**config.mk**
```make
export PLATFORM = ihp-sg13g2
export DESIGN_NAME = rf_write_arbiter_flat
export DESIGN_NICKNAME = d
export VERILOG_FILES = /design/src/rtl/rf_write_arbiter_if.sv /design/src/rtl/rf_write_arbiter.sv /design/src/flat_wrapper.sv
export SDC_FILE = /design/constraint.sdc
export NUM_CORES = 1
export LEC_CHECK = 0
export BUFFER_PORTS_ARGS = -buffer_cell sg13g2_buf_2
export CAP_MARGIN = 25
export CELL_PAD_IN_SITES_DETAIL_PLACEMENT = 1
export CELL_PAD_IN_SITES_GLOBAL_PLACEMENT = 2
export CORE_MARGIN = 20
export CORE_UTILIZATION = 25
export DETAILED_ROUTE_END_ITERATION = 6
export GPL_ROUTABILITY_DRIVEN = 0
export GPL_TIMING_DRIVEN = 0
export PLACE_DENSITY_LB_ADDON = 0.1
export SLEW_MARGIN = 15
export SYNTH_ARGS = -nofsm -noshare
export SYNTH_HDL_FRONTEND = slang
export SYNTH_SLANG_ARGS = --single-unit
```
**constraint.sdc**
```tcl
create_clock -name clk -period 1.45 [get_ports clk]
set_clock_uncertainty 0.2 [all_clocks]
set_input_delay 0.145 -clock clk [delete_from_list [all_inputs] [get_ports clk]]
set_output_delay 0.145 -clock clk [all_outputs]
set_load 0.01 [all_outputs]
```
**src/rtl/rf_write_arbiter_if.sv**
```systemverilog
// Writeback request / register-file write port bundle for rf_write_arbiter.
// master = pipeline side (requesters + observer), slave = the arbiter.
interface rf_write_arbiter_if #(
  parameter int DATA_W = 32,
  parameter int ID_W   = 5
);
  logic              hold;
  logic              req0_valid;
  logic              req0_ready;
  logic [ID_W-1:0]   req0_id;
  logic [DATA_W-1:0] req0_data;
  logic              req1_valid;
  logic              req1_ready;
  logic [ID_W-1:0]   req1_id;
  logic [DATA_W-1:0] req1_data;
  logic              write_en;
  logic [ID_W-1:0]   write_id;
  logic [DATA_W-1:0] write_data;
  logic              boost;
  logic              drop_x0;

  modport master (
    output hold, req0_valid, req0_id, req0_data, req1_valid, req1_id, req1_data,
    input  req0_ready, req1_ready, write_en, write_id, write_data, boost, drop_x0
  );

  modport slave (
    input  hold, req0_valid, req0_id, req0_data, req1_valid, req1_id, req1_data,
    output req0_ready, req1_ready, write_en, write_id, write_data, boost, drop_x0
  );
endinterface

```
**src/rtl/rf_write_arbiter.sv**
```systemverilog
// Two-requester arbiter for the register file write port: req0 has fixed
// priority, a saturating wait counter boosts req1 after MAX_WAIT lost cycles.
module rf_write_arbiter #(
  parameter int DATA_W   = 32,
  parameter int ID_W     = 5,
  parameter int MAX_WAIT = 4
) (
  input  logic              clk,
  input  logic              reset,
  rf_write_arbiter_if.slave bus
);
  localparam int CNT_W = $clog2(MAX_WAIT + 1);
  localparam logic [CNT_W-1:0] CNT_MAX = CNT_W'(MAX_WAIT);

  typedef enum logic {NORMAL, BOOST} state_t;

  state_t            state;
  logic [CNT_W-1:0]  wait_cnt;
  logic [CNT_W-1:0]  wait_nxt;
  logic              grant0;
  logic              grant1;
  logic              xfer;
  logic [ID_W-1:0]   sel_id;
  logic [DATA_W-1:0] sel_data;
  logic              write_en_q;
  logic [ID_W-1:0]   write_id_q;
  logic [DATA_W-1:0] write_data_q;
  logic              drop_x0_q;

  // Grants depend only on valid/hold/reset and the registered state.
  always_comb begin
    grant0 = 1'b0;
    grant1 = 1'b0;
    if (!reset && !bus.hold) begin
      if (state == BOOST) begin
        grant1 = bus.req1_valid;
        grant0 = bus.req0_valid && !bus.req1_valid;
      end else begin
        grant0 = bus.req0_valid;
        grant1 = bus.req1_valid && !bus.req0_valid;
      end
    end
  end

  always_comb begin
    wait_nxt = '0;
    if (bus.req1_valid && !grant1)
      wait_nxt = (wait_cnt == CNT_MAX) ? wait_cnt : wait_cnt + CNT_W'(1);
  end

  assign xfer     = grant0 || grant1;
  assign sel_id   = grant1 ? bus.req1_id   : bus.req0_id;
  assign sel_data = grant1 ? bus.req1_data : bus.req0_data;

  always_ff @(posedge clk) begin
    if (reset) begin
      state        <= NORMAL;
      wait_cnt     <= '0;
      write_en_q   <= 1'b0;
      write_id_q   <= '0;
      write_data_q <= '0;
      drop_x0_q    <= 1'b0;
    end else begin
      wait_cnt <= wait_nxt;
      case (state)
        NORMAL: if (wait_nxt == CNT_MAX) state <= BOOST;
        BOOST:  if (grant1 || !bus.req1_valid) state <= NORMAL;
        default: state <= NORMAL;
      endcase
      write_en_q <= xfer && (sel_id != '0);
      drop_x0_q  <= xfer && (sel_id == '0);
      if (xfer && (sel_id != '0)) begin
        write_id_q   <= sel_id;
        write_data_q <= sel_data;
      end
    end
  end

  assign bus.req0_ready = grant0;
  assign bus.req1_ready = grant1;
  assign bus.write_en   = write_en_q;
  assign bus.write_id   = write_id_q;
  assign bus.write_data = write_data_q;
  assign bus.drop_x0    = drop_x0_q;
  assign bus.boost      = (state == BOOST);
endmodule

```
**src/flat_wrapper.sv**
```systemverilog
// flat-port wrapper written by rule: the top's interface ports become plain ports
module rf_write_arbiter_flat 
#(
  parameter int DATA_W   = 32,
  parameter int ID_W     = 5,
  parameter int MAX_WAIT = 4
)
  (clk, reset, bus_hold, bus_req0_valid, bus_req0_id, bus_req0_data, bus_req1_valid, bus_req1_id, bus_req1_data, bus_req0_ready, bus_req1_ready, bus_write_en, bus_write_id, bus_write_data, bus_boost, bus_drop_x0);
  rf_write_arbiter_if #(.DATA_W(DATA_W), .ID_W(ID_W)) bus_i ();
  input  logic clk;
  input  logic reset;
  input wire logic [$bits(bus_i.hold)-1:0] bus_hold;
  input wire logic [$bits(bus_i.req0_valid)-1:0] bus_req0_valid;
  input wire logic [$bits(bus_i.req0_id)-1:0] bus_req0_id;
  input wire logic [$bits(bus_i.req0_data)-1:0] bus_req0_data;
  input wire logic [$bits(bus_i.req1_valid)-1:0] bus_req1_valid;
  input wire logic [$bits(bus_i.req1_id)-1:0] bus_req1_id;
  input wire logic [$bits(bus_i.req1_data)-1:0] bus_req1_data;
  output wire logic [$bits(bus_i.req0_ready)-1:0] bus_req0_ready;
  output wire logic [$bits(bus_i.req1_ready)-1:0] bus_req1_ready;
  output wire logic [$bits(bus_i.write_en)-1:0] bus_write_en;
  output wire logic [$bits(bus_i.write_id)-1:0] bus_write_id;
  output wire logic [$bits(bus_i.write_data)-1:0] bus_write_data;
  output wire logic [$bits(bus_i.boost)-1:0] bus_boost;
  output wire logic [$bits(bus_i.drop_x0)-1:0] bus_drop_x0;
  assign bus_i.hold = bus_hold;
  assign bus_i.req0_valid = bus_req0_valid;
  assign bus_i.req0_id = bus_req0_id;
  assign bus_i.req0_data = bus_req0_data;
  assign bus_i.req1_valid = bus_req1_valid;
  assign bus_i.req1_id = bus_req1_id;
  assign bus_i.req1_data = bus_req1_data;
  assign bus_req0_ready = bus_i.req0_ready;
  assign bus_req1_ready = bus_i.req1_ready;
  assign bus_write_en = bus_i.write_en;
  assign bus_write_id = bus_i.write_id;
  assign bus_write_data = bus_i.write_data;
  assign bus_boost = bus_i.boost;
  assign bus_drop_x0 = bus_i.drop_x0;
  rf_write_arbiter #(.DATA_W(DATA_W), .ID_W(ID_W), .MAX_WAIT(MAX_WAIT)) u_core (.clk(clk), .reset(reset), .bus(bus_i));
endmodule
```
* Word level (Yosys, flattened, before mapping)
Cells that the tools add are included.
** Word-level totals
- Register bits after elaboration :: 43
- Bits in latches :: 0
- RAM bits :: 0
- Bits in read-only memories :: 0
- Output and inout port bits :: 42
- Word-level logic and storage cells :: 36
- Memories :: 0
** Operators by class
- $add $sub $neg :: 1
- Multiply operators :: 0
- Div/mod/pow operators :: 0
- $lt $le $gt $ge :: 0
- Eq/ne operators :: 2
- Shifts and indexed selects :: 0
- Mux-type cells :: 11
- Bitwise gates (word level) :: 1
- Reduce and logical (&&, ||, !) cells :: 15
** Operator list (count)
- two-way mux 32 bit :: 1
- equality test 3 bit, second input constant :: 2
- logical AND 1 bit :: 6
- two-way mux 1 bit :: 6
- two-way mux 3 bit :: 2
- logical NOT 1 bit :: 5
- logical NOT 5 bit :: 1
- two-way mux 5 bit :: 1
- nonzero test 5 bit :: 1
- adder 3 x 1 -> 3 bit, second input constant :: 1
- logical OR 1 bit :: 2
- case mux 1 bit (2 select lines) :: 1
- inverter 1 bit :: 1

* Depth between registers and ports, before layout
Gate-level depths: netlist (run 1).
- Depth after elaboration :: 10
- Mapped depth :: 7
- Mapped depth without buffers :: 6

* Worst setup path after synthesis (run 1)
Ideal clock, no wire load.
- Path kind :: register to register
- Start point :: register u_core.state (netlist: u_core.bus.boost)
- End point :: register u_core.write_data_q[10] (netlist: u_core.bus.write_data[10])
- Arrival :: 1.067 ns
- Required time :: 1.128 ns
- Setup slack :: 0.062 ns
- Stages on the path, launching flop included :: 8
- Path buffers :: 2
- Period minus slack after synthesis :: 1.388 ns
- Path through :: dfrbpq_1 -> nand2b_1 -> nand3_1 -> mux2_1 -> nor2b_1 -> buf_8 -> buf_16 -> mux2_1
** Between the ends
- Word-level cells in the longest chain between the ends :: 5
- Elaborated cells between the ends (all ways) :: 9
- Those cells by class :: 6 x mux; 3 x reduce/logical
** Ends and longest elaborated chain
- from (decl) :: RTL line rf_write_arbiter.sv:17 : state_t state;
- from (signal assigned) :: RTL line rf_write_arbiter.sv:57 : state <= NORMAL;
- from (signal assigned) :: RTL line rf_write_arbiter.sv:66 : NORMAL: if (wait_nxt == CNT_MAX) state <= BOOST;
- from (signal assigned) :: RTL line rf_write_arbiter.sv:67 : BOOST: if (grant1 || !bus.req1_valid) state <= NORMAL;
- two-way mux 1 bit :: RTL line rf_write_arbiter.sv:35 : if (state == BOOST) begin
- two-way mux 1 bit :: RTL line rf_write_arbiter.sv:34 : if (!reset && !bus.hold) begin
- two-way mux 5 bit :: RTL line rf_write_arbiter.sv:52 : assign sel_id = grant1 ? bus.req1_id : bus.req0_id;
- nonzero test 5 bit :: RTL line rf_write_arbiter.sv:72 : if (xfer && (sel_id != '0)) begin
- logical AND 1 bit :: RTL line rf_write_arbiter.sv:72
- to (signal assigned) :: RTL line rf_write_arbiter.sv:74 : write_data_q <= sel_data;
- to (decl) :: RTL line rf_write_arbiter.sv:27 : logic [DATA_W-1:0] write_data_q;
Parallel ways exist; a longest one is shown, timed or not.
A chain may end at the register's enable or synchronous reset.

* Final worst setup path (run 1)
- Start point :: register u_core.state (netlist: u_core.bus.boost)
- End point :: register u_core.write_data_q[26] (netlist: u_core.bus.write_data[26])
The elaborated chain is that of the path after synthesis.

==> results of run 1 <==
==> power by group through the flow <==
stage	Clock (W)	Combinational (W)	Sequential (W)
CTS	0.000562	0.000519	0.00172
finish	0.000529	0.000533	0.00172
global placement	0	0.000372	0.00174
detailed placement	0	0.000383	0.00174
floorplan	0	0.000191	0.00175
global route	0.000599	0.000576	0.00172
==> cell usage after synthesis (2+ instances only) <==
| cell | number | share of area |
|---|---|---|
| nor4_1 | 2 | 0.0051 |
| nand2b_1 | 6 | 0.013 |
| dfrbpq_1 | 43 | 0.49 |
| nor2_1 | 5 | 0.0085 |
| a21oi_1 | 2 | 0.0043 |
| o21ai_1 | 5 | 0.011 |
| nor2b_1 | 35 | 0.075 |
| buf_1 | 5 | 0.0085 |
| buf_4 | 2 | 0.0068 |
| buf_16 | 3 | 0.032 |
| a22oi_1 | 2 | 0.0051 |
| inv_1 | 4 | 0.0051 |
| mux2_1 | 70 | 0.30 |
| xnor2_1 | 2 | 0.0068 |
==> cells by family (layout without fill, tap and decap cells) <==
group,count (synthesis),in the layout,synth area share
compound gates,10,10,0.0234
xor+xnor,2,2,0.00682
buf+inv,16,241,0.0601
flops,43,43,0.495
mux,70,70,0.298
other cells,1,43,0.00171
simple gates,54,54,0.115
==> final cells by class <==
type                    count  area [um^2]  area share
multi-input cells         136         1890       0.254
flip-flops and latches     43         2110       0.283
inverters                   4         27.2     0.00365
clock inverters             5         27.2     0.00365
repair buffers            211         2660       0.357
tie cells                  43          312      0.0419
plain buffers              12          290      0.0390
clock buffers               9          131      0.0175
==> path summary, 6_finish.rpt <==
check | start | end | slack [ns]
max | u_core.bus.boost | u_core.bus.write_data[26] | -0.02
min | bus_req0_data[16] | u_core.bus.write_data[16] | 0.006
max reg2reg | u_core.bus.boost | u_core.bus.write_data[26] | -0.02
min reg2reg | u_core.wait_cnt[0] | u_core.wait_cnt[0] | 0.11
==> sequential cells by signal (all words and copies together) (netlist names) <==
register	flops
u_core.bus.write_en	1
u_core.bus.write_id	5
u_core.bus.write_data	32
u_core.bus.boost	1
u_core.bus.drop_x0	1
u_core.wait_cnt	3
==> per-stage QoR <==
| stage | setup WS [ns] | cells | power, W | utilization |
|---|---|---|---|---|
| after floorplan | 0.0616 | 238 | 0.00195 | - |
| after global placement | -0.183 | 358 | 0.00211 | 0.348 |
| after detailed placement | -0.795 | 370 | 0.00213 | 0.354 |
| after CTS | -0.0243 | 452 | 0.00280 | 0.446 |
| after global routing | -0.0779 | 463 | 0.00290 | 0.459 |
| final | -0.0152 | 463 | 0.00278 | 0.459 |
==> worst max-delay path, cell delays in order (launching register included) <==
cell and delay (ns):
dfrbpq_2 0.20, nand2b_1 0.07, nand3_1 0.12, mux2_1 0.18, nor2b_2 0.12, buf_8 0.10
buf_16 0.07, buf_16 0.07, buf_16 0.07, mux2_1 0.15
==> routing by layer <==
metal / up-vias / global-route usage / share of wire
Metal5: - / 0 / 0
Metal4: 0 / 0 / 0.00017
Metal3: 4 / 0.0865 / 0.44
Metal2: 938 / 0.144 / 0.56
Metal1: 1199 / - / -
==> timing repair <==
action / in CTS / in global routing
pin swaps: 1 / 1
hold buffers: 63 / 6
endpoints found under the hold margin: 38 / 4
setup endpoints to repair: 38 / 33
resized for setup: 37 / 4
setup buffers: 5 / 5
==> results.sh, run 1 <==
export IMPL_status="finished with violations"
export IMPL_failed_checks="setup timing"
export IMPL_area_growth_syn_to_layout_pct=75.0
export IMPL_clock_root_buffer="buf_4"
export IMPL_wl_metal2_mm=6.68
export IMPL_end_kind="register"
export IMPL_clock_latency_ns=0.23
export IMPL_synth_ff_type="dfrbpq_1"
export IMPL_syn_area_per_cell_um2=21.7
export IMPL_ys_types=24
export IMPL_power_switching_w=0.000481
export IMPL_cts_tree="built"
export IMPL_core_area_um2=16200
export IMPL_slew_viol_final=0
export IMPL_wl_metal4_um=2
export IMPL_hold_class="in -> reg"
export IMPL_dr_pass1_iters=4
export IMPL_setup_ws_ns=-0.0152
export IMPL_antennaDiodeCount=0
export IMPL_placed_cell_area_um2=5740
export IMPL_grt_antenna_before_repair=0
export IMPL_synth_area_um2=4260
export IMPL_fillers=1090
export IMPL_antenna_left=0
export IMPL_worstPathRequired_ns=1.37
export IMPL_pwr_share_seq=0.618
export IMPL_max_slew_margin=0.899
export IMPL_wl_metal3_mm=5.35
export IMPL_worstRegToRegCells=9
export IMPL_via_per_inst=4.62
export IMPL_h_tree_depth=3
export IMPL_fin_nets=539
export IMPL_cp_max_fo=8
export IMPL_die_area_um2=29100
export IMPL_path_clk_slew_ns=0.05
export IMPL_maxCapViolCount=0
export IMPL_yosys_warnings=1
export IMPL_grt_pass1_wl_mm=17.6
export IMPL_clkPwrFrac=0.190
export IMPL_grtUsageTotal=0.0560
export IMPL_vias=2141
export IMPL_grt_pass1_vias=2426
export IMPL_port_buffers=120
export IMPL_grt_setup_unrepaired="yes"
export IMPL_grt_overflow=0
export IMPL_startpoint_type="register"
export IMPL_drv_fanout=0
export IMPL_final_common_cell="buf_2"
export IMPL_drc=0
export IMPL_drive_above_1_share=0.328
export IMPL_p_int_w=0.00230
export IMPL_power_leakage_nw=579
export IMPL_worst_pin_slew_ns=0.253
export IMPL_p_sw_frac=0.173
export IMPL_power_density_nw_per_um2=374
export IMPL_syn_inst=196
export IMPL_ys_seq_elements=43
export IMPL_peakVddDrop_mv=6.28
export IMPL_grt_start_max_net_pins=9
export IMPL_period_minus_slack_ns=1.47
export IMPL_dp_hpwl_mm=8.88
export IMPL_wirelength_mm=12.0
export IMPL_fin_tns_setup_ns=-0.141
export IMPL_start_util=0.262
export IMPL_hold_violations=0
export IMPL_layout_common_cells="buf_2 (122), mux2_1 (70), dlygate4sd3_1 (69), tiehi (43), dfrbpq_1 (42)"
export IMPL_whs_ns=0.00619
export IMPL_fin_crit_sh=1.01
export IMPL_die_h_um=170
export IMPL_combPwrFrac=0.192
export IMPL_io_pins=121
export IMPL_routedWlPerCell_um=26.0
export IMPL_worstPathArrival_ns=1.38
export IMPL_num_rows=33
export IMPL_clock_fmax_mhz=682
export IMPL_yosysSeqAreaShare=0.495
export IMPL_drtIter0Drc=47
export IMPL_whs_path_depth=3
export IMPL_finalSetupViolCount=14
export IMPL_cts_buffers_inserted=9
export IMPL_tap_cells=0
export IMPL_cts_sinks=43
export IMPL_die_w_um=170
export IMPL_worstSetupPathType="reg -> reg"
export IMPL_fin_area_um2=7450
export IMPL_clock_path_buffers=2
(Power assumes the default switching activity.)
==> run 2: changes to the inputs <==
SETUP_SLACK_MARGIN = 0.1   (was not set)
==> run 2 against run 1 <==
Compared with the run above:
- maximum frequency down 0.60%
- largest power group unchanged
- critical endpoint is now u_core.bus.write_data[25]
- worst hold slack worse by 0.0013 ns
- sequential share of layout area fell by 0.67 points
- combinational power grew 2%
- flip-flop and latch count did not move
- the flow still finishes with violations (setup timing)
- cell count increased by 1.5%
==> results.sh, run 2 (synthesized netlist as in run 1, its figures left out) <==
export IMPL_final_cell_count_no_fill=470
export IMPL_hold_class="in -> reg"
export IMPL_p_int_w=0.00231
export IMPL_cts_tree="built"
export IMPL_p_sw_frac=0.175
export IMPL_multi_input_comb_area_um2=1890
export IMPL_clkPwrFrac=0.192
export IMPL_whs_ns=0.00485
export IMPL_cts_buffers_inserted=9
export IMPL_layout_common_cells="buf_2 (121), mux2_1 (70), dlygate4sd3_1 (70), tiehi (43), dfrbpq_1 (42)"
export IMPL_start_util=0.262
export IMPL_via_per_inst=4.57
export IMPL_clock_fmax_mhz=678
export IMPL_failed_checks="setup timing"
export IMPL_dr_pass1_iters=4
export IMPL_grt_antenna_before_repair=0
export IMPL_port_buffers=120
export IMPL_tap_cells=0
export IMPL_worstPathArrival_ns=1.39
export IMPL_worstSetupPathType="reg -> reg"
export IMPL_power_density_nw_per_um2=368
export IMPL_grt_overflow=0
export IMPL_dp_hpwl_mm=9.04
export IMPL_max_slew_margin=0.908
export IMPL_pre_cts_slack_ns=-0.759
export IMPL_grt_start_max_net_pins=9
export IMPL_final_common_cell="buf_2"
export IMPL_die_area_um2=29100
export IMPL_peakVddDrop_mv=7.96
export IMPL_setup_ws_ns=-0.0241
export IMPL_clock_root_buffer="buf_4"
export IMPL_fin_crit_sh=1.02
export IMPL_routedWlPerCell_um=26.5
export IMPL_num_rows=33
export IMPL_end_kind="register"
export IMPL_maxCapViolCount=0
export IMPL_fillers=1070
export IMPL_worstPathRequired_ns=1.37
export IMPL_drive_above_1_share=0.330
export IMPL_cts_sinks=43
export IMPL_grt_setup_unrepaired="yes"
export IMPL_path_clk_slew_ns=0.05
export IMPL_combPwrFrac=0.195
export IMPL_hold_violations=0
export IMPL_antennaDiodeCount=0
export IMPL_startpoint_type="register"
export IMPL_slew_viol_final=0
export IMPL_clock_path_buffers=2
export IMPL_fin_nets=546
export IMPL_power_leakage_nw=575
export IMPL_pwr_share_seq=0.614
export IMPL_status="finished with violations"
export IMPL_vias=2148
export IMPL_h_tree_depth=3
export IMPL_largest_register_ffs=32
export IMPL_worst_pin_slew_ns=0.230
export IMPL_die_h_um=170
export IMPL_clock_latency_ns=0.23
export IMPL_grt_pass1_wl_mm=18.1
export IMPL_drv_fanout=0
export IMPL_area_growth_syn_to_layout_pct=79.2
export IMPL_grt_pass1_vias=2517
export IMPL_antenna_left=0
export IMPL_finalSetupViolCount=20
export IMPL_die_w_um=170
export IMPL_drtIter0Drc=57
export IMPL_cp_max_fo=8
export IMPL_wirelength_mm=12.4
export IMPL_io_pins=121
export IMPL_period_minus_slack_ns=1.47
export IMPL_core_area_um2=16200
export IMPL_regArea_um2=2110
export IMPL_drc=0
export IMPL_grtUsageTotal=0.0582
export IMPL_power_switching_w=0.000491
export IMPL_dpl_cell_count=370
==> run 2: changes by cell type in the layout (fill, tap and decap cells not counted), sizes merged <==
cell,before,now
dlygate4sd3,69,70
buf,163,169
==> run 2: worst max-delay path, cell delays in order (launching register included) <==
cell and delay [ns]:
dfrbpq_2 0.19, nand2b_1 0.07, nand3_1 0.13, mux2_1 0.18, nor2b_2 0.12, buf_8 0.10, buf_16 0.07, buf_16 0.07
buf_16 0.07, mux2_1 0.15
==> run 2: worst paths after layout <==
path	start	end	slack, ns	depth (start not counted)
worst max-delay path	u_core.bus.boost	u_core.bus.write_data[25]	-0.02	9
worst min register to register	u_core.wait_cnt[0]	u_core.wait_cnt[0]	0.11	1
worst min-delay path	bus_req1_data[1]	u_core.bus.write_data[1]	0.005	3
worst max register to register	u_core.bus.boost	u_core.bus.write_data[25]	-0.02	9
==> run 2: routing by layer <==
layer | vias up | global-route usage | routed length (um)
Metal3 | 4 | 0.0891 | 5420
Metal4 | 0 | 0 | 19
Metal2 | 927 | 0.151 | 6990
Metal5 | - | 0 | 0
Metal1 | 1217 | - | -
==> run 2: final cells by class <==
cell class	instances	area share
clock inverters	5	0.00357
inverters	4	0.00357
flip-flops and latches	43	0.276
multi-input cells	136	0.248
plain buffers	12	0.0409
tie cells	43	0.0409
repair buffers	218	0.370
clock buffers	9	0.0171
==> run 2: power groups by stage <==
stage / sequential, W / clock (W) / combinational, W
after global routing: 0.00172 / 0.000605 / 0.000589
after floorplan: 0.00175 / 0 / 0.000191
after CTS: 0.00172 / 0.000562 / 0.000541
final: 0.00172 / 0.000537 / 0.000546
after global placement: 0.00174 / 0 / 0.000373
after detailed placement: 0.00174 / 0 / 0.000384
==> run 2: through the flow <==
stage          total power (W)  utilization  TNS, ns  area (um^2)
2_1_floorplan          0.00195            -        0         4570
3_3_place_gp           0.00211        0.349    -3.71         5660
3_5_place_dp           0.00213        0.354   -19.30         5740
4_1_cts                0.00282        0.463   -0.462         7510
5_1_grt                0.00292        0.470    -3.01         7630
6_report               0.00280        0.470   -0.304         7630
==> run 2: timing repair <==
action | in CTS | in global routing
gates resized for setup | 46 | 3
pin swaps | 0 | 2
hold endpoints to repair | 39 | 2
setup endpoints to repair | 38 | 39
hold buffers | 67 | 3
setup buffers | 10 | 6
cloned | 0 | 0
==> run 3: changes to the inputs <==
CORE_ASPECT_RATIO = 1.4   (was not set)
==> run 3 against run 2 <==
Compared with the run above:
- the flow still finishes with violations (setup timing)
- register-to-register slack worse by 0.04 ns
- sequential share of layout area is 4.3 points higher
- count of clock-buffer cells in the layout grew 2
- flip-flop and latch count did not move
- largest power group unchanged
==> results.sh, run 3 (synthesized netlist as in run 1, its figures left out) <==
export IMPL_power_switching_w=0.000511
export IMPL_path_clk_slew_ns=0.03
export IMPL_die_area_um2=29200
export IMPL_clock_path_buffers=2
export IMPL_cp_max_fo=8
export IMPL_antennaDiodeCount=0
export IMPL_power_total_w=0.00298
export IMPL_drive_above_1_share=0.378
export IMPL_whs_ns=0.0139
export IMPL_largest_register_ffs=32
export IMPL_pwr_share_seq=0.579
export IMPL_grt_pass1_vias=2230
export IMPL_fin_tns_setup_ns=-1.59
export IMPL_die_h_um=194
export IMPL_drv_fanout=0
export IMPL_whs_path_depth=3
export IMPL_dp_hpwl_mm=9.38
export IMPL_combPwrFrac=0.148
export IMPL_p_int_w=0.00247
export IMPL_r2r_slack_ns=-0.06
export IMPL_grt_antenna_before_repair=0
export IMPL_worstHoldStart="bus_req1_valid"
export IMPL_cpLargestDelayFamily="simple AND/OR/NAND/NOR gates"
export IMPL_core_area_um2=16600
export IMPL_setup_ws_ns=-0.0647
export IMPL_fin_nets=481
export IMPL_cts_sinks=43
export IMPL_clock_latency_ns=0.17
export IMPL_fin_area_um2=6610
export IMPL_hold_violations=0
export IMPL_start_util=0.256
export IMPL_worstPathRequired_ns=1.30
export IMPL_final_common_cell="buf_2"
export IMPL_final_cell_count_no_fill=407
export IMPL_grt_start_max_net_pins=9
export IMPL_grt_overflow=0
export IMPL_clkPwrFrac=0.273
export IMPL_p_sw_frac=0.171
export IMPL_grtUsageTotal=0.0550
export IMPL_end_kind="register"
export IMPL_slew_viol_final=0
export IMPL_clock_fmax_mhz=660
export IMPL_drtIter0Drc=57
export IMPL_status="finished with violations"
export IMPL_slowest_delay_ns=0.19
export IMPL_worst_pin_slew_ns=0.230
export IMPL_dpl_cell_count=370
export IMPL_critPathBufInv=4
export IMPL_via_per_inst=4.64
export IMPL_area_growth_syn_to_layout_pct=55.2
export IMPL_path_common_cell="buf_16"
export IMPL_h_tree_depth=3
export IMPL_max_slew_margin=0.908
export IMPL_routedWlPerCell_um=28.4
export IMPL_power_density_nw_per_um2=452
export IMPL_finalSetupViolCount=33
export IMPL_period_minus_slack_ns=1.51
export IMPL_tap_cells=0
export IMPL_holdPathEnd="u_core.bus.boost"
export IMPL_failed_checks="setup timing"
export IMPL_worstSetupPathType="reg -> reg"
export IMPL_path_cells="nand2b_1, nand3_1, mux2_1, nor2b_2, buf_8, buf_16, buf_16, buf_16, mux2_1"
export IMPL_crit_slowest_cell="mux2_1"
export IMPL_maxCapViolCount=0
export IMPL_rr_startpoint="u_core.bus.boost"
export IMPL_layout_common_cells="buf_2 (122), mux2_1 (70), tiehi (43), dfrbpq_1 (42), nor2b_1 (34)"
export IMPL_grt_pass1_wl_mm=16.8
export IMPL_io_pins=121
export IMPL_worst_r2r_endpoint="u_core.bus.write_data[27]"
export IMPL_worstPathArrival_ns=1.37
export IMPL_die_w_um=150
export IMPL_startpoint_type="register"
export IMPL_clock_root_buffer="buf_8"
export IMPL_cts_tree="built"
export IMPL_dr_pass1_iters=3
export IMPL_drc=0
export IMPL_power_leakage_nw=646
export IMPL_cts_buffers_inserted=9
export IMPL_port_buffers=120
export IMPL_worstRegToRegCells=9
export IMPL_vias=1887
export IMPL_fin_crit_sh=1.04
export IMPL_hold_class="in -> reg"
export IMPL_grt_setup_unrepaired="yes"
export IMPL_peakVddDrop_mv=6.75
export IMPL_wirelength_mm=11.6
export IMPL_num_rows=40
export IMPL_placed_cell_area_um2=5740
export IMPL_antenna_left=0
-- run 3: cell types whose count changed in the layout (fill, tap and decap cells not counted), sizes merged --
cell         change
dlygate4sd3     -66
buf              +3
-- run 3: what timing repair did --
| item | CTS | global route |
|---|---|---|
| setup endpoints to repair | 39 | 39 |
| hold endpoints to repair | 2 | 0 |
| hold buffers | 4 | 0 |
| pin swaps | 2 | 1 |
| resized for setup | 38 | 3 |
| setup buffers | 12 | 5 |
| gates cloned | 0 | 0 |
-- run 3: power groups by stage --
stage,sequential [W],clock (W),combinational [W]
final,0.00173,0.000815,0.000441
after global routing,0.00173,0.000901,0.000482
after CTS,0.00173,0.000850,0.000437
after detailed placement,0.00174,0,0.000387
after global placement,0.00174,0,0.000376
after floorplan,0.00175,0,0.000191
-- run 3: per-layer routing --
metal | up-vias | track usage | wire length (um)
Metal1 | 1082 | - | -
Metal2 | 803 | 0.144 | 6710
Metal3 | 2 | 0.0828 | 4840
Metal4 | 0 | 0 | 2
Metal5 | - | 0 | 0
-- run 3: how the worst max path moves through the flow --
stage,from,to,slack [ns],cells after the start
finish,u_core.bus.boost,u_core.bus.write_data[27],-0.06,9
detailed placement,reset,u_core.bus.write_data[26],-0.86,10
CTS,u_core.bus.boost,u_core.bus.write_data[26],-0.11,9
global placement,reset,u_core.bus.write_data[26],-0.23,8
global route,u_core.bus.boost,u_core.bus.write_data[26],-0.17,9
floorplan,u_core.bus.boost,u_core.bus.write_data[10],0.12,7
-- run 3: metrics by stage --
| step | worst slack [ns] | util |
|---|---|---|
| after floorplan | 0.125 | - |
| after global placement | -0.235 | 0.340 |
| after detailed placement | -0.863 | 0.346 |
| after CTS | -0.107 | 0.391 |
| after global routing | -0.173 | 0.397 |
| final | -0.0647 | 0.397 |
-- run 3: area by class of cell --
class                           instances  area (um^2)
Buffer                                 12          279
Clock buffer                           11          227
Clock inverter                          5         27.2
Fill cell                            1165        10000
Inverter                                4         23.6
Multi-Input combinational cell        136         1890
Sequential cell                        43         2110
Tie cell                               43          312
Timing Repair Buffer                  153         1740
-- run 3: worst reg2reg max path, stage delays in order, from the launching register on --
cell      delay (ns)
dfrbpq_2        0.18
nand2b_1        0.07
nand3_1         0.17
mux2_1          0.19
nor2b_2         0.12
buf_8           0.09
buf_16          0.08
buf_16          0.07
buf_16          0.07
mux2_1          0.16
